`src/rtl/i2c_target_regfile_if.sv`:
```
// Host-side port of the I2C target register file.
//   host_we/host_addr/host_wdata : on-chip host write port (1-cycle write enable)
//   host_rdata                   : combinational read of reg[host_addr]
//   wr_strobe/wr_idx             : 1-cycle notification of a register written from the I2C bus
// Modports: master = on-chip control logic, slave = the register file.
interface i2c_target_regfile_if #(
  parameter int unsigned REG_AW = 4
);
  logic              host_we;
  logic [REG_AW-1:0] host_addr;
  logic [7:0]        host_wdata;
  logic [7:0]        host_rdata;
  logic              wr_strobe;
  logic [REG_AW-1:0] wr_idx;

  modport master (
    output host_we, host_addr, host_wdata,
    input  host_rdata, wr_strobe, wr_idx
  );

  modport slave (
    input  host_we, host_addr, host_wdata,
    output host_rdata, wr_strobe, wr_idx
  );
endinterface

```
`src/rtl/i2c_target_regfile.sv`:
```
// Oversampled I2C target fronting a byte-wide register file of 2**REG_AW entries.
// SCL/SDA are synchronised (2 FF), glitch-filtered (FILTER_LEN stable samples) and
// edge-detected on clk. Pointer-addressed writes/reads with auto-increment and
// repeated START; the pointer persists across transactions.
// Ports:
//   clk, reset        system clock, synchronous active-high reset
//   scl_in, sda_in    raw pin levels (asynchronous)
//   sda_oe            1 = pull SDA low
//   address           7-bit target address
//   busy              high from address match until STOP / repeated START
//   host              host register port (see i2c_target_regfile_if)
module i2c_target_regfile #(
  parameter int unsigned REG_AW     = 4,
  parameter int unsigned FILTER_LEN = 3
) (
  input  logic                 clk,
  input  logic                 reset,
  input  logic                 scl_in,
  input  logic                 sda_in,
  output logic                 sda_oe,
  input  logic [6:0]           address,
  output logic                 busy,
  i2c_target_regfile_if.slave  host
);

  localparam int unsigned DEPTH = 2**REG_AW;
  localparam int unsigned CW    = (FILTER_LEN > 1) ? $clog2(FILTER_LEN) : 1;
  localparam logic [CW-1:0] CNT_MAX = CW'(FILTER_LEN - 1);

  localparam logic [2:0] ST_IDLE     = 3'd0;
  localparam logic [2:0] ST_ADDR     = 3'd1;
  localparam logic [2:0] ST_ADDR_ACK = 3'd2;
  localparam logic [2:0] ST_RX_PTR   = 3'd3;
  localparam logic [2:0] ST_RX_DATA  = 3'd4;
  localparam logic [2:0] ST_TX       = 3'd5;
  localparam logic [2:0] ST_TX_ACK   = 3'd6;
  localparam logic [2:0] ST_IGNORE   = 3'd7;

  // ---------------- input conditioning: index 1 = SCL, index 0 = SDA
  logic [1:0]    sync1, sync2, filt, filt_d;
  logic [CW-1:0] cnt [2];

  always_ff @(posedge clk) begin
    if (reset) begin
      sync1  <= '1;
      sync2  <= '1;
      filt   <= '1;
      filt_d <= '1;
      for (int unsigned i = 0; i < 2; i++) cnt[i] <= '0;
    end else begin
      sync1  <= {scl_in, sda_in};
      sync2  <= sync1;
      filt_d <= filt;
      for (int unsigned i = 0; i < 2; i++) begin
        // A new level is accepted only after FILTER_LEN consecutive differing samples.
        if (sync2[i] == filt[i]) begin
          cnt[i] <= '0;
        end else if (cnt[i] == CNT_MAX) begin
          filt[i] <= sync2[i];
          cnt[i]  <= '0;
        end else begin
          cnt[i] <= cnt[i] + 1'b1;
        end
      end
    end
  end

  logic scl_f, sda_f, scl_d, sda_d;
  logic scl_rise, scl_fall, start_ev, stop_ev;

  always_comb begin
    scl_f    = filt[1];
    sda_f    = filt[0];
    scl_d    = filt_d[1];
    sda_d    = filt_d[0];
    scl_rise = scl_f & ~scl_d;
    scl_fall = ~scl_f & scl_d;
    start_ev = scl_f & scl_d & sda_d & ~sda_f;
    stop_ev  = scl_f & scl_d & ~sda_d & sda_f;
  end

  // ---------------- protocol state
  logic [2:0]        state;
  logic [3:0]        bitcnt;
  logic [6:0]        shreg;
  logic [7:0]        tx_sh;
  logic              rw;
  logic              addr_ack_on;
  logic [1:0]        ack_ph;   // RX byte ACK: 0 idle, 1 assert on next fall, 2 release on next fall
  logic              nack;
  logic [REG_AW-1:0] ptr;
  logic [7:0]        regs [DEPTH];
  logic [7:0]        rx_byte;
  logic [7:0]        tx_cur;

  always_comb begin
    rx_byte = {shreg, sda_f};
    tx_cur  = regs[ptr];
  end

  assign host.host_rdata = regs[host.host_addr];

  always_ff @(posedge clk) begin
    if (reset) begin
      state       <= ST_IDLE;
      bitcnt      <= '0;
      shreg       <= '0;
      tx_sh       <= '0;
      rw          <= 1'b0;
      addr_ack_on <= 1'b0;
      ack_ph      <= '0;
      nack        <= 1'b0;
      ptr         <= '0;
      sda_oe      <= 1'b0;
      busy        <= 1'b0;
      host.wr_strobe <= 1'b0;
      host.wr_idx    <= '0;
      for (int unsigned i = 0; i < DEPTH; i++) regs[i] <= '0;
    end else begin
      host.wr_strobe <= 1'b0;
      // Host write first; a same-cycle bus write below to the same index overrides it.
      if (host.host_we) regs[host.host_addr] <= host.host_wdata;

      if (start_ev) begin
        state       <= ST_ADDR;
        bitcnt      <= '0;
        sda_oe      <= 1'b0;
        busy        <= 1'b0;
        addr_ack_on <= 1'b0;
        ack_ph      <= '0;
      end else if (stop_ev) begin
        state       <= ST_IDLE;
        sda_oe      <= 1'b0;
        busy        <= 1'b0;
        addr_ack_on <= 1'b0;
        ack_ph      <= '0;
      end else begin
        case (state)
          ST_ADDR: begin
            if (scl_rise) begin
              shreg <= rx_byte[6:0];
              if (bitcnt == 4'd7) begin
                bitcnt <= '0;
                if (rx_byte[7:1] == address) begin
                  state <= ST_ADDR_ACK;
                  busy  <= 1'b1;
                  rw    <= rx_byte[0];
                end else begin
                  state <= ST_IGNORE;
                end
              end else begin
                bitcnt <= bitcnt + 4'd1;
              end
            end
          end

          ST_ADDR_ACK: begin
            if (scl_fall) begin
              if (!addr_ack_on) begin
                sda_oe      <= 1'b1;
                addr_ack_on <= 1'b1;
              end else begin
                addr_ack_on <= 1'b0;
                if (rw) begin
                  tx_sh  <= {tx_cur[6:0], 1'b0};
                  sda_oe <= ~tx_cur[7];
                  bitcnt <= 4'd1;
                  state  <= ST_TX;
                end else begin
                  sda_oe <= 1'b0;
                  bitcnt <= '0;
                  state  <= ST_RX_PTR;
                end
              end
            end
          end

          ST_RX_PTR, ST_RX_DATA: begin
            // The master's 9th (ACK) clock rise is ignored while ack_ph != 0.
            if (scl_rise && ack_ph == 2'd0) begin
              shreg <= rx_byte[6:0];
              if (bitcnt == 4'd7) begin
                bitcnt <= '0;
                ack_ph <= 2'd1;
                if (state == ST_RX_PTR) begin
                  ptr <= rx_byte[REG_AW-1:0];
                end else begin
                  regs[ptr]      <= rx_byte;
                  host.wr_strobe <= 1'b1;
                  host.wr_idx    <= ptr;
                  ptr            <= ptr + 1'b1;
                end
              end else begin
                bitcnt <= bitcnt + 4'd1;
              end
            end else if (scl_fall && ack_ph == 2'd1) begin
              sda_oe <= 1'b1;
              ack_ph <= 2'd2;
            end else if (scl_fall && ack_ph == 2'd2) begin
              sda_oe <= 1'b0;
              ack_ph <= 2'd0;
              state  <= ST_RX_DATA;
            end
          end

          ST_TX: begin
            if (scl_fall) begin
              if (bitcnt == 4'd8) begin
                sda_oe <= 1'b0;
                state  <= ST_TX_ACK;
              end else begin
                sda_oe <= ~tx_sh[7];
                tx_sh  <= {tx_sh[6:0], 1'b0};
                bitcnt <= bitcnt + 4'd1;
              end
            end
          end

          ST_TX_ACK: begin
            if (scl_rise) begin
              nack <= sda_f;
              ptr  <= ptr + 1'b1;
            end else if (scl_fall) begin
              if (!nack) begin
                tx_sh  <= {tx_cur[6:0], 1'b0};
                sda_oe <= ~tx_cur[7];
                bitcnt <= 4'd1;
                state  <= ST_TX;
              end else begin
                sda_oe <= 1'b0;
                state  <= ST_IGNORE;
              end
            end
          end

          default: begin
            sda_oe <= 1'b0;
          end
        endcase
      end
    end
  end

endmodule

```
`src/flat_wrapper.sv`:
```
// flat-port wrapper written by rule: the top's interface ports become plain ports
module i2c_target_regfile_flat 
#(
  parameter int unsigned REG_AW     = 4,
  parameter int unsigned FILTER_LEN = 3
)
  (clk, reset, scl_in, sda_in, sda_oe, address, busy, host_host_we, host_host_addr, host_host_wdata, host_host_rdata, host_wr_strobe, host_wr_idx);
  i2c_target_regfile_if #(.REG_AW(REG_AW)) host_i ();
  input  logic clk;
  input  logic reset;
  input  logic scl_in;
  input  logic sda_in;
  output logic sda_oe;
  input  logic [6:0] address;
  output logic busy;
  input wire logic [$bits(host_i.host_we)-1:0] host_host_we;
  input wire logic [$bits(host_i.host_addr)-1:0] host_host_addr;
  input wire logic [$bits(host_i.host_wdata)-1:0] host_host_wdata;
  output wire logic [$bits(host_i.host_rdata)-1:0] host_host_rdata;
  output wire logic [$bits(host_i.wr_strobe)-1:0] host_wr_strobe;
  output wire logic [$bits(host_i.wr_idx)-1:0] host_wr_idx;
  assign host_i.host_we = host_host_we;
  assign host_i.host_addr = host_host_addr;
  assign host_i.host_wdata = host_host_wdata;
  assign host_host_rdata = host_i.host_rdata;
  assign host_wr_strobe = host_i.wr_strobe;
  assign host_wr_idx = host_i.wr_idx;
  i2c_target_regfile #(.REG_AW(REG_AW), .FILTER_LEN(FILTER_LEN)) u_core (.clk(clk), .reset(reset), .scl_in(scl_in), .sda_in(sda_in), .sda_oe(sda_oe), .address(address), .busy(busy), .host(host_i));
endmodule
```
`config.mk`:
```
export PLATFORM = asap7
export DESIGN_NAME = i2c_target_regfile_flat
export DESIGN_NICKNAME = d
export VERILOG_FILES = /design/src/rtl/i2c_target_regfile_if.sv /design/src/rtl/i2c_target_regfile.sv /design/src/flat_wrapper.sv
export SDC_FILE = /design/constraint.sdc
export NUM_CORES = 1
export LEC_CHECK = 0
export ABC_AREA = 1
export BUFFER_PORTS_ARGS = -buffer_cell BUFx2_ASAP7_75t_R
export CAP_MARGIN = 30
export CORE_UTILIZATION = 64
export CORNER = TC
export CTS_CLUSTER_DIAMETER = 25
export DETAILED_ROUTE_END_ITERATION = 8
export PLACE_DENSITY = 0.84
export SLEW_MARGIN = 20
export SYNTH_ARGS = -nofsm -noshare
export SYNTH_HDL_FRONTEND = slang
export SYNTH_SLANG_ARGS = --single-unit
```
`constraint.sdc`:
```
# times in ps, capacitances in fF
create_clock -name clk -period 370 [get_ports clk]
set_clock_uncertainty 15 [all_clocks]
set_input_delay 37 -clock clk [delete_from_list [all_inputs] [get_ports clk]]
set_output_delay 37 -clock clk [all_outputs]
set_load 2 [all_outputs]
```
# Yosys cells after proc, flatten, opt, wreduce, memory -nomap -nowiden
# Memories as Yosys holds them, arrays and structs flattened. A register that Yosys moved wholly into a read port is not among the register bits.
# Index checks and enable logic that the tools add are counted.
dict set report totals {
  memories 2
  mem_bits_rw 132
  register_bits 46
  wordCells 237
}
dict set report op_classes {
  reduce_logical 30
  addsub 4
  bitwise_logic 25
  n_mux 112
  eq_ne 45
}
# name depth word_bits read_ports rd_clocked_by_memory_dff wr line
set memory_table {}
lappend memory_table {u_core.regs 16 8 2 1 16 i2c_target_regfile.sv:92} ;# logic [7:0] regs [DEPTH];
lappend memory_table {u_core.cnt 2 2 2 0 2 i2c_target_regfile.sv:41} ;# logic [CW-1:0] cnt [2];
# cell count
set ops {}
lappend ops {{$mux W8} 10}
lappend ops {{$mux W4} 18}
lappend ops {{$mux W1} 52}
lappend ops {{$mux W3} 13}
lappend ops {{$ne A4 B1 Y1 const B} 8}
lappend ops {{$ne A2 B1 Y1 const B} 13}
lappend ops {{$pmux W8 S3} 1}
lappend ops {{$reduce_and A12 Y1} 2}
lappend ops {{$mux W2} 11}
lappend ops {{$reduce_and A11 Y1} 2}
lappend ops {{$pmux W4 S5} 1}
lappend ops {{$reduce_and A6 Y1} 3}
lappend ops {{$reduce_or A8 Y1} 2}
lappend ops {{$pmux W3 S5} 1}
lappend ops {{$mux W7} 2}
lappend ops {{$pmux W7 S2} 1}
lappend ops {{$not A1 Y1} 12}
lappend ops {{$ne A2 B2 Y1 const B} 5}
lappend ops {{$eq A3 B3 Y1 const B} 3}
lappend ops {{$add A4 B1 Y4 const B} 2}
lappend ops {{$ne A4 B2 Y1 const B} 2}
lappend ops {{$pmux W4 S2} 1}
lappend ops {{$reduce_and A4 Y1} 2}
lappend ops {{$and A1 B1 Y1} 7}
lappend ops {{other kinds (25)} 42}

# Logic depth before layout (Yosys ltp)
# Gate-level depths: netlist of run 1.
dict set report depth {
  depth_word 11
  depth_mapped 11
  ltp_nobuf 10
}

# Worst setup path after synthesis of run 1
# OpenSTA, ideal clock, no wires.
dict set report synth_timing {
  path_type {reg-to-reg}
  start {register u_core.filt[1]}
  end {memory u_core.regs[5][0]}
  stages_incl_launch_ff 11
  t_arrival_ps 316.4
  path_buffers 0
  setup_slack_ps 17.7
  setup_time_ps 20.8
  path_cell_list {DFFHQNx1 -> INVx2 -> NAND2x2 -> NOR2x2 -> NAND3x2 -> NOR2x2 -> NAND2x2 -> INVx4 -> AOI21x1 -> NAND2x1 -> NAND2x1}
}
# item line
set synth_lines {}
lappend synth_lines {{start: declaration} i2c_target_regfile.sv:40} ;# logic [1:0] sync1, sync2, filt, filt_d;
lappend synth_lines {{start signal: indexed assignment} i2c_target_regfile.sv:59} ;# filt[i] <= sync2[i];
lappend synth_lines {{end: declaration} i2c_target_regfile.sv:92}

==> results of run 1 <==
flip-flops by register name, summed over array words and instances (netlist names), named ones only:
signal / count
u_core.ack_ph: 2
u_core.addr_ack_on: 1
u_core.bitcnt: 4
u_core.busy: 1
u_core.cnt: 4
u_core.filt: 2
u_core.filt_d: 2
u_core.host.wr_idx: 4
u_core.host.wr_strobe: 1
u_core.nack: 1
u_core.ptr: 4
u_core.regs: 128
u_core.rw: 1
u_core.sda_oe: 1
u_core.shreg: 7
u_core.state: 3
u_core.sync1: 2
u_core.sync2: 2
u_core.tx_sh: 7
layout make-up:
class	instances	area [µm²]	share of cell area (%)
clock buffers	23	4.56	2.10
clock inverters	9	1.20	0.549
repair buffers	130	11.7	5.38
multi-input cells	1294	134	61.6
inverters	213	9.61	4.41
flip-flops and latches	181	52.8	24.2
well taps	130	3.79	1.74
metrics by stage:
stage	cell area, µm²	setup WS, ps
CTS	215	7.07
detailed placement	209	7.35
global placement	209	12.7
floorplan	204	17.7
finish	218	9.87
global route	218	0.261
critical path, cell delays in order, from the launching register on:
cell and delay [ps]:
DFFHQNx1 60, INVx2 19, NAND2x2 19, NOR2x2 22
NAND2x1 31, NOR2x2 18, NAND3x1 27, INVx2 41
NAND2x1 50, OAI21x1 21, NAND2x1 15
placed cells by master, fill, tap and decap left out, drive strengths merged, types with 12 or more instances in the layout:
| cell | Yosys | layout |
|---|---|---|
| AND2 | 34 | 34 |
| AND3 | 50 | 50 |
| AO21 | 63 | 63 |
| AO22 | 64 | 64 |
| AOI21 | 121 | 121 |
| AOI22 | 15 | 15 |
| BUF | 112 | 153 |
| DFFHQN | 181 | 181 |
| INV | 213 | 221 |
| NAND2 | 467 | 467 |
| NAND3 | 13 | 13 |
| NOR2 | 77 | 77 |
| NOR3 | 17 | 17 |
| OA21 | 97 | 97 |
| OAI21 | 228 | 228 |
| OAI22 | 12 | 12 |
per-layer routing:
metal  vias up  GRT usage (%)  share of wire, %
M3        1310           34.2                52
M4         125           4.62                15
M2        8669           34.9                30
M7           -              0                 0
M5           5           3.17               2.4
M6           0          0.276              0.24
M1        5970              -                 -
worst paths after layout:
check | endpoint | slack (ps) | cells after the start | start
setup reg to reg | u_core.regs[6][5]$_DFFE_PP_ | 10 | 10 | u_core.filt[1]$_SDFFE_PP1P_
hold / removal | u_core.sync1[1]$_SDFF_PP1_ | 5 | 5 | scl_in
hold reg to reg | u_core.sync2[0]$_SDFF_PP1_ | 31 | 1 | u_core.sync1[0]$_SDFF_PP1_
setup / recovery | u_core.regs[6][5]$_DFFE_PP_ | 10 | 10 | u_core.filt[1]$_SDFFE_PP1P_
logic make-up (layout without fill, tap and decap cells):
group	Yosys count	in the layout	synth area share (%)
xor gates and xnor gates	11	11	0.864
DFF	181	181	25.8
buffers and inverters	325	375	8.78
and+or+nand+nor	678	678	30.6
AOI/OAI and AO/OA	605	605	33.9
power groups by stage:
stage | clock network, W | registers, W | logic, W
after floorplan | 0 | 0.000647 | 0.000374
after global placement | 0 | 0.000668 | 0.000409
after detailed placement | 0 | 0.000669 | 0.000414
after CTS | 0.000514 | 0.000647 | 0.000418
after global routing | 0.000531 | 0.000647 | 0.000442
final | 0.000514 | 0.000647 | 0.000428
repair_timing:
action,CTS,global route
setup buffers,0,12
gates resized for setup,0,12
setup endpoints to repair,0,92
endpoints found under the hold margin,23,0
hold buffers,15,0
==> out/results.tsv, run 1 <==
stage	metric	value	unit
floorplanning	I/O pin cnt	39	
clock_network	Skew-Pair Late Insertion Delay	90	ps
finish	Layout fillers	1620	
finish	Non-Filler Instances	1980	
power_and_ir_drop	Clock power frac	32.4	%
route	Vias/cell	8.12	
floorplanning	die area	394	µm²
flow_run	maxcap violations	0	
sta	Least-Margin Pin Slew	178	ps
power_and_ir_drop	Int Power	0.00102	W
power_and_ir_drop	maximum VDD drop	5.41	mV
route	DR vias	16100	
logic_synthesis	syn_nets	1824	
power_and_ir_drop	PD cells	7290	mW/mm²
worst_setup_path	CP endpoint kind	flip-flop	
sta	WHS	5.01	ps
sta	fmax	2.78	GHz
power_and_ir_drop	total power	0.00159	W
power_and_ir_drop	Leak	218	nW
logic_synthesis	Synth Area per Inst	0.113	µm²
logic_synthesis	sequential area share after synthesis	25.8	%
floorplanning	Die Width	19.9	µm
placement	global placement routability congestion	0.643	
global_routing	largest net degree at the start of global routing	71	
clock_network	Max Buffers Root-to-Sink	2	
sta	final setup fails	0	
sta	fin. max-slew vios	0	
worst_setup_path	worst endpoint data arrival time	418	ps
placement	IO buf count	38	
logic_synthesis	cell with the most instances after synthesis	NAND2x1	
route	TritonRoute pass-1 iters	4	
logic_synthesis	Yosys top cell area share	25.8	%
finish	Layout area overhead	6.65	%
logic_synthesis	fraction of registers with async set/reset	0	%
sta	final period utilization	97.3	%
finish	share of layout cells above drive strength 1	19.0	%
outcome	status	completed	
floorplanning	die height	19.9	µm
power_and_ir_drop	sequential power share	40.7	%
clock_network	TritonCTS clock tree	done	
clock_network	Clock Sinks	181	
logic_synthesis	Yosys top cell by area	DFFHQNx1	
clock_network	H-tree levels	4	
logic_synthesis	top cells by area, synth	DFFHQNx1 (26%), NAND2x1 (20%), OAI21x1 (13%)	
global_routing	vias in the first global route	14200	
global_routing	grt ovf	0	
floorplanning	Initial Util	65.3	%
floorplanning	num rows	65	
clock_network	Num CTS Buffers	17	
clock_network	CTS root buf	BUFx4	
worst_setup_path	Critical Path Source Type	flip-flop	
power_and_ir_drop	logic gate share of total power	26.9	%
sta	final hold violation count	0	
route	Routed WL	5.10	mm
min_path	Hold Path Class	primary input to flip-flop	
route	WL/cell	2.58	µm
worst_setup_path	Worst EP required	428	ps
placement	Placed Cells incl. Taps	1921	
placement	Detailed Place HPWL	3.70	mm
finish	nets	1861	
logic_synthesis	Yosys cell types	33	
logic_synthesis	synthesis-stage register bit count	181	
route	initial detailed-routing violation count	328	
power_and_ir_drop	Switching Share	35.6	%
logic_synthesis	ys flop type	DFFHQNx1	
finish	number of inserted diodes	0	
sta	Setup TNS	0	ps
route	Routed Antenna Nets	0	
route	M4 WL	761	µm
worst_setup_path	Max FO, Critical Path	10	
clock_network	clk slew on worst S/H paths	22	ps
worst_setup_path	critical path class	flip-flop to flip-flop	
sta	relative slew slack	44.2	%
route	M3 routed wirelength	2.66	mm
global_routing	first-pass GRT wire length	7.75	mm
logic_synthesis	Mapped Area	204	µm²
logic_synthesis	top cells by count, synth	NAND2x1 (459), OAI21x1 (228), INVx1 (200)	
power_and_ir_drop	Switch Pwr	0.000565	W
global_routing	Tot GR Track Use	16.0	%
floorplanning	core region area	313	µm²
sta	Final Critical Period	360	ps
finish	final core occ	69.6	%
logic_synthesis	Ys Warns	1	
route	M2 Wirelength	1.55	mm
sta	RSZ-0062 raised after global routing	false	
route	Residual DRC	0	
logic_synthesis	Syn Inst Count	1800	
Note: power is estimated with default switching activity, not from simulation.
==> inputs of run 2 (changes only) <==
--- a/config.mk
+++ b/config.mk
@@ -8,6 +8,7 @@
 export ABC_AREA = 1
 export BUFFER_PORTS_ARGS = -buffer_cell BUFx2_ASAP7_75t_R
 export CAP_MARGIN = 30
+export CORE_ASPECT_RATIO = 1.1
 export CORE_UTILIZATION = 64
 export CORNER = TC
 export CTS_CLUSTER_DIAMETER = 25
==> run 2 against run 1 <==
Against the previous run:
- clock-buffer cell count decreased by 5
- sequential cell count unchanged
- die area about the same
- clock power increased by 5.4%
- first-iteration DRC count decreased by 2.1%
- total power increased by 2.8%
- fmax decreased by 1.2%
- worst setup slack got worse by 4.5 ps
- sequential share of layout area decreased by 0.25 points
- hold slack improved by 1.9 ps
- register-to-register slack got worse by 5 ps
- largest power group unchanged
==> out/results.tsv, run 2 (synthesis gave the netlist of run 1 again) <==
stage	metric	value	unit	change
worst_setup_path	critical path class	flip-flop to flip-flop		unchanged
finish	Most flops, register	u_core.regs		unchanged
route	WL/cell	2.71	µm	was 2.58 µm
sta	WHS	6.92	ps	was 5.01 ps
clock_network	Max Buffers Root-to-Sink	2		unchanged
clock_network	H-tree levels	4		unchanged
floorplanning	I/O pin cnt	39		unchanged
sta	Final Critical Period	365	ps	was 360 ps
placement	global placement routability congestion	0.644		was 0.643
route	TritonRoute pass-1 iters	4		unchanged
route	Residual DRC	0		unchanged
worst_setup_path	Max FO, Critical Path	9		was 10
finish	share of layout cells above drive strength 1	19.1	%	was 19.0%
floorplanning	num rows	69		was 65
worst_setup_path	r2r setup slk	5	ps	was 10 ps
global_routing	Tot GR Track Use	16.5	%	was 16.0%
route	Vias/cell	8.21		was 8.12
worst_setup_path	worst endpoint data arrival time	425	ps	was 418 ps
worst_setup_path	slowest stage delay, CP	67	ps	was 60 ps
power_and_ir_drop	Leak	219	nW	was 218 nW
clock_network	CTS root buf	BUFx4		unchanged
global_routing	vias in the first global route	14300		was 14,200
clock_network	Num CTS Buffers	17		unchanged
finish	biggest regs	u_core.regs (128), u_core.shreg (7), u_core.tx_sh (7)		unchanged
power_and_ir_drop	PD cells	7420	mW/mm²	was 7290 mW/mm²
finish	Layout fillers	1606		was 1,620
worst_setup_path	Critical Path Source Type	flip-flop		unchanged
route	Routed Antenna Nets	0		unchanged
flow_run	maxcap violations	0		unchanged
sta	fin. max-slew vios	0		unchanged
finish	nets	1864		was 1,861
finish	most common cell after layout, fill and taps aside	NAND2x1		unchanged
route	Routed WL	5.40	mm	was 5.10 mm
sta	Least-Margin Pin Slew	169	ps	was 178 ps
sta	final hold violation count	0		unchanged
floorplanning	die height	20.7	µm	was 19.9 µm
placement	IO buf count	38		unchanged
route	DR vias	16400		was 16,100
clock_network	Clock Sinks	181		unchanged
clock_network	clk slew on worst S/H paths	19	ps	was 22 ps
worst_setup_path	Worst EP required	430	ps	was 428 ps
sta	fmax	2.74	GHz	was 2.78 GHz
clock_network	TritonCTS clock tree	done		unchanged
floorplanning	die area	395	µm²	was 394 µm²
finish	Layout area overhead	7.83	%	was 6.65%
sta	relative slew slack	47.2	%	was 44.2%
global_routing	first-pass GRT wire length	8.03	mm	was 7.75 mm
worst_setup_path	Cell Chain, Critical Path	NOR2x2, INVx1, NOR2x1, NAND3x2, NOR2x2, NAND2x2, INVx3, NAND2x1, OAI21x1, NAND2x1		was INVx2, NAND2x2, NOR2x2, NAND2x1, NOR2x2, NAND3x1, INVx2, NAND2x1, OAI21x1, NAND2x1
floorplanning	core region area	316	µm²	was 313 µm²
sta	RSZ-0062 raised after global routing	true		was false
placement	Detailed Place HPWL	3.78	mm	was 3.70 mm
worst_setup_path	critical path's slowest cell	DFFHQNx1		unchanged
floorplanning	Initial Util	64.6	%	was 65.3%
finish	number of inserted diodes	0		unchanged
min_path	Hold Path Class	primary input to flip-flop		unchanged
finish	max FFs per register	128		unchanged
clock_network	Skew-Pair Late Insertion Delay	92	ps	was 90 ps
sta	final setup fails	0		unchanged
finish	commonest cells after routing, fill and taps aside	NAND2x1 (451), OAI21x1 (228), INVx1 (199)		was NAND2x1 (448), OAI21x1 (228), INVx1 (199)
route	initial detailed-routing violation count	321		was 328
worst_setup_path	CP endpoint kind	flip-flop		unchanged
finish	final core occ	69.7	%	was 69.6%
outcome	status	completed		unchanged
global_routing	grt ovf	0		unchanged
power_and_ir_drop	maximum VDD drop	4.44	mV	was 5.41 mV
global_routing	largest net degree at the start of global routing	49		was 71
floorplanning	Die Width	19.0	µm	was 19.9 µm
sta	final period utilization	98.6	%	was 97.3%
run 2: cell count changes in the layout (fill, tap and decap cells not counted), moves of 2 or more:
| cell | before | now |
|---|---|---|
| NAND2x2 | 19 | 16 |
| DFFHQNx1 | 180 | 178 |
| BUFx3 | 58 | 60 |
| BUFx10 | 19 | 16 |
| CKINVDCx10 | 0 | 3 |
| DFFHQNx2 | 1 | 3 |
| BUFx2 | 55 | 53 |
| NAND2x1 | 448 | 451 |
| CKINVDCx8 | 0 | 2 |
| CKINVDCx6p67 | 0 | 5 |
| INVx6 | 6 | 3 |
run 2: cell type report:
type | count | area [µm²] | area share, %
tap | 138 | 4.02 | 1.83
inverter | 213 | 9.61 | 4.36
multi-input combinational | 1294 | 134 | 60.8
clock buffer | 18 | 3.81 | 1.73
sequential | 181 | 52.8 | 24.0
clock inverter | 14 | 3.94 | 1.79
timing repair buffer | 133 | 12.0 | 5.46
run 2: final timing paths:
check | startpoint | to | cells after the start
worst max register to register | u_core.bitcnt[0]$_SDFFE_PP0P_ | u_core.regs[3][4]$_DFFE_PP_ | 10
worst max-delay path | u_core.bitcnt[0]$_SDFFE_PP0P_ | u_core.regs[3][4]$_DFFE_PP_ | 10
worst min-delay path | sda_in | u_core.sync1[0]$_SDFF_PP1_ | 5
worst min register to register | u_core.sync1[0]$_SDFF_PP1_ | u_core.sync2[0]$_SDFF_PP1_ | 1
run 2: metal layers:
| layer | global-route usage, % | wire, µm |
|---|---|---|
| M7 | 0.185 | 6 |
| M6 | 0.0478 | 5 |
| M5 | 4.11 | 172 |
| M4 | 4.52 | 903 |
| M3 | 34.7 | 2700 |
| M2 | 36.6 | 1610 |
run 2: what timing repair did:
action,CTS,global route
setup endpoints to repair,17,89
setup buffers,3,12
endpoints found under the hold margin,22,0
pin swaps,2,6
hold buffers,15,0
resized for setup,3,8
run 2: critical path, delay by kind of cell, from the launching register on:
family                 cells  cell delay (ps)
AO/OA/AOI/OAI              1               22
buffers and inverters      2               36
flip-flops                 1               67
AND/OR/NAND/NOR            7              202
run 2: stage by stage:
step           setup TNS, ps  instance area (µm²)  instances  setup WS, ps  total power (W)
2_1_floorplan              0                  204       1800          17.7          0.00102
3_3_place_gp               0                  209       1929          6.67          0.00109
3_5_place_dp           -2.03                  209       1929         -1.27          0.00109
4_1_cts                    0                  218       1979          3.35          0.00161
5_1_grt                -33.6                  220       1991         -4.70          0.00166
6_report                   0                  220       1991          5.34          0.00163
run 2: power breakdown:
| group | internal (W) | leakage, nW | switching [W] | total, W |
|---|---|---|---|---|
| clock network | 0.000252 | 8.50 | 0.000289 | 0.000542 |
| logic | 0.000142 | 170 | 0.000304 | 0.000447 |
| registers | 0.000614 | 39.9 | 0.0000308 | 0.000645 |
==> inputs of run 3 (changes only) <==
--- a/config.mk
+++ b/config.mk
@@ -8,7 +8,7 @@
 export ABC_AREA = 1
 export BUFFER_PORTS_ARGS = -buffer_cell BUFx2_ASAP7_75t_R
 export CAP_MARGIN = 30
-export CORE_ASPECT_RATIO = 1.1
+export CORE_ASPECT_RATIO = 1.5
 export CORE_UTILIZATION = 64
 export CORNER = TC
 export CTS_CLUSTER_DIAMETER = 25
==> run 3 against run 2 <==
Against the previous run:
- sequential cell count stayed put
- sequential power fell by 0.8%
- hold slack lost 1.4 ps
- clock power increased by 25%
- non-clock buffer count is 4 higher
- register-to-register slack improved by 2 ps
- global-route usage rose by 0.30 points
- core utilization is 0.94 points higher
- largest cell class unchanged
==> out/results.tsv, run 3 (synthesis gave the netlist of run 1 again) <==
stage	metric	value	unit	change
floorplanning	I/O pin cnt	39		unchanged
clock_network	CTS root buf	BUFx8		was BUFx4
clock_network	clk slew on worst S/H paths	14	ps	was 19 ps
sta	Final Critical Period	363	ps	was 365 ps
worst_setup_path	Worst EP required	421	ps	was 430 ps
worst_setup_path	Buf/Inv on CP	2		unchanged
worst_setup_path	Cell Chain, Critical Path	INVx2, NAND2x1, NOR2x1, NAND3x2, NOR2x2, NAND2x2, INVx3, NAND2x1, OAI21x1, NAND2x1		was NOR2x2, INVx1, NOR2x1, NAND3x2, NOR2x2, NAND2x2, INVx3, NAND2x1, OAI21x1, NAND2x1
clock_network	Skew-Pair Late Insertion Delay	83	ps	was 92 ps
global_routing	Tot GR Track Use	16.8	%	was 16.5%
finish	max FFs per register	128		unchanged
worst_setup_path	WP depth	10		unchanged
placement	global placement routability congestion	0.670		was 0.644
outcome	status	completed		unchanged
route	Routed WL	5.49	mm	was 5.40 mm
global_routing	vias in the first global route	14700		was 14,300
clock_network	Max Buffers Root-to-Sink	2		unchanged
sta	final setup fails	0		unchanged
clock_network	Num CTS Buffers	17		unchanged
power_and_ir_drop	total power	0.00178	W	was 0.00163 W
min_path	Hold Path Class	primary input to flip-flop		unchanged
worst_setup_path	worst reg2reg path depth	10		unchanged
global_routing	largest net degree at the start of global routing	71		was 49
worst_setup_path	slowest stage delay, CP	65	ps	was 67 ps
route	M3 routed wirelength	2.87	mm	was 2.70 mm
finish	Most flops, register	u_core.regs		unchanged
sta	relative slew slack	44.9	%	was 47.2%
sta	Least-Margin Pin Slew	176	ps	was 169 ps
worst_setup_path	critical path class	flip-flop to flip-flop		unchanged
power_and_ir_drop	PD cells	8020	mW/mm²	was 7420 mW/mm²
route	Residual DRC	0		unchanged
route	M4 WL	764	µm	was 903 µm
finish	Non-Filler Instances	2016		was 1,991
finish	biggest regs	u_core.regs (128), u_core.shreg (7), u_core.tx_sh (7)		unchanged
placement	Detailed Place HPWL	4.03	mm	was 3.78 mm
min_path	Hold Path Depth	3		was 5
floorplanning	core region area	314	µm²	was 316 µm²
floorplanning	die height	23.9	µm	was 20.7 µm
clock_network	Clock Sinks	181		unchanged
route	initial detailed-routing violation count	296		was 321
route	Routed Antenna Nets	0		unchanged
clock_network	TritonCTS clock tree	done		unchanged
power_and_ir_drop	maximum VDD drop	5.92	mV	was 4.44 mV
finish	most common cell after layout, fill and taps aside	NAND2x1		unchanged
worst_setup_path	CP top delay family	simple AND/OR/NAND/NOR gates		unchanged
global_routing	first-pass GRT wire length	8.19	mm	was 8.03 mm
worst_setup_path	CP endpoint kind	flip-flop		unchanged
sta	final hold violation count	0		unchanged
floorplanning	Initial Util	65.1	%	was 64.6%
finish	Layout fillers	1609		was 1,606
route	TritonRoute pass-1 iters	6		was 4
finish	number of inserted diodes	0		unchanged
route	Vias/cell	8.00		was 8.21
worst_setup_path	Most Frequent Cell on Critical Path	NAND2x1		
placement	Placed Cells incl. Taps	1959		was 1,929
sta	fmax	2.76	GHz	was 2.74 GHz
worst_setup_path	Max FO, Critical Path	9		unchanged
floorplanning	Die Width	16.6	µm	was 19.0 µm
sta	final period utilization	98.1	%	was 98.6%
finish	commonest cells after routing, fill and taps aside	NAND2x1 (451), OAI21x1 (228), INVx1 (199)		unchanged
route	DR vias	16100		was 16,400
floorplanning	num rows	80		was 69
flow_run	maxcap violations	0		unchanged
floorplanning	die area	396	µm²	was 395 µm²
worst_setup_path	Critical Path Source Type	flip-flop		unchanged
worst_setup_path	critical path's slowest cell	DFFHQNx1		unchanged
worst_setup_path	worst endpoint data arrival time	414	ps	was 425 ps
finish	Layout area overhead	8.54	%	was 7.83%
route	WL/cell	2.72	µm	was 2.71 µm
placement	IO buf count	38		unchanged
finish	nets	1868		was 1,864
power_and_ir_drop	Leak	224	nW	was 219 nW
route	M2 Wirelength	1.50	mm	was 1.61 mm
clock_network	H-tree levels	4		unchanged
sta	fin. max-slew vios	0		unchanged
finish	share of layout cells above drive strength 1	19.1	%	about the same
global_routing	grt ovf	0		unchanged
## run 3: changes by cell type in the layout (fill, tap and decap cells not counted), sizes merged
cell     previous run  this run
BUF               151       158
CKINVDC            10         1
INV               217       222
## run 3: worst reg2reg max path: cells and delay by family, from the launching register on
family          cells  stage delay, ps
compound gates      1              20
simple gates        7             200
flops               1              65
buf+inv             2              46
## run 3: worst paths after layout
check / startpoint / to / slack (ps)
worst max register to register: u_core.bitcnt[2]$_SDFFE_PP0P_ / u_core.regs[11][5]$_DFFE_PP_ / 7
worst max-delay path: u_core.bitcnt[2]$_SDFFE_PP0P_ / u_core.regs[11][5]$_DFFE_PP_ / 7
worst min-delay path: host_host_wdata[3] / u_core.regs[15][3]$_DFFE_PP_ / 6
worst min register to register: u_core.sync1[1]$_SDFF_PP1_ / u_core.sync2[1]$_SDFF_PP1_ / 30
## run 3: per-layer routing
metal / part of all wire, % / up-vias / track usage [%]
M1: - / 5983 / -
M2: 27 / 8605 / 33.0
M3: 52 / 1297 / 37.1
M4: 14 / 227 / 4.12
M5: 5.9 / 12 / 6.95
M6: 0.13 / 12 / 0.218
M7: 0.42 / - / 0.517
## run 3: through the flow
step	hold WS (ps)	worst slack (ps)	area, µm²	TNS [ps]	util, %
6_report	5.51	7.16	222	0	70.6
5_1_grt	4.42	-1.19	222	-4.67	70.6
4_1_cts	3.42	0.928	220	0	70.0
3_5_place_dp	32.3	-4.36	210	-70.8	67.0
3_3_place_gp	33.2	2.56	210	0	67.0
2_1_floorplan	30.7	17.7	204	0	-
## run 3: cell type report
| cell class | instances | area [µm²] | share of cell area, % |
|---|---|---|---|
| well taps | 160 | 4.67 | 2.11 |
| inverters | 213 | 9.59 | 4.33 |
| repair buffers | 137 | 12.6 | 5.70 |
| clock inverters | 10 | 1.17 | 0.526 |
| flip-flops and latches | 181 | 52.8 | 23.8 |
| multi-input cells | 1294 | 134 | 60.4 |
| clock buffers | 21 | 6.82 | 3.08 |
## run 3: repair_timing
action / CTS / global route
hold buffers: 7 / 0
gates resized for setup: 1 / 9
pin swaps: 2 / 2
hold endpoints to repair: 4 / 0
endpoints found under the setup margin: 23 / 95
setup buffers: 7 / 12
## run 3: power breakdown
part	switching (W)	internal, W	leakage, nW
clock	0.000267	0.000412	12.0
sequential	0.0000206	0.000619	39.8
combinational	0.000313	0.000145	172
total	0.000601	0.00118	224
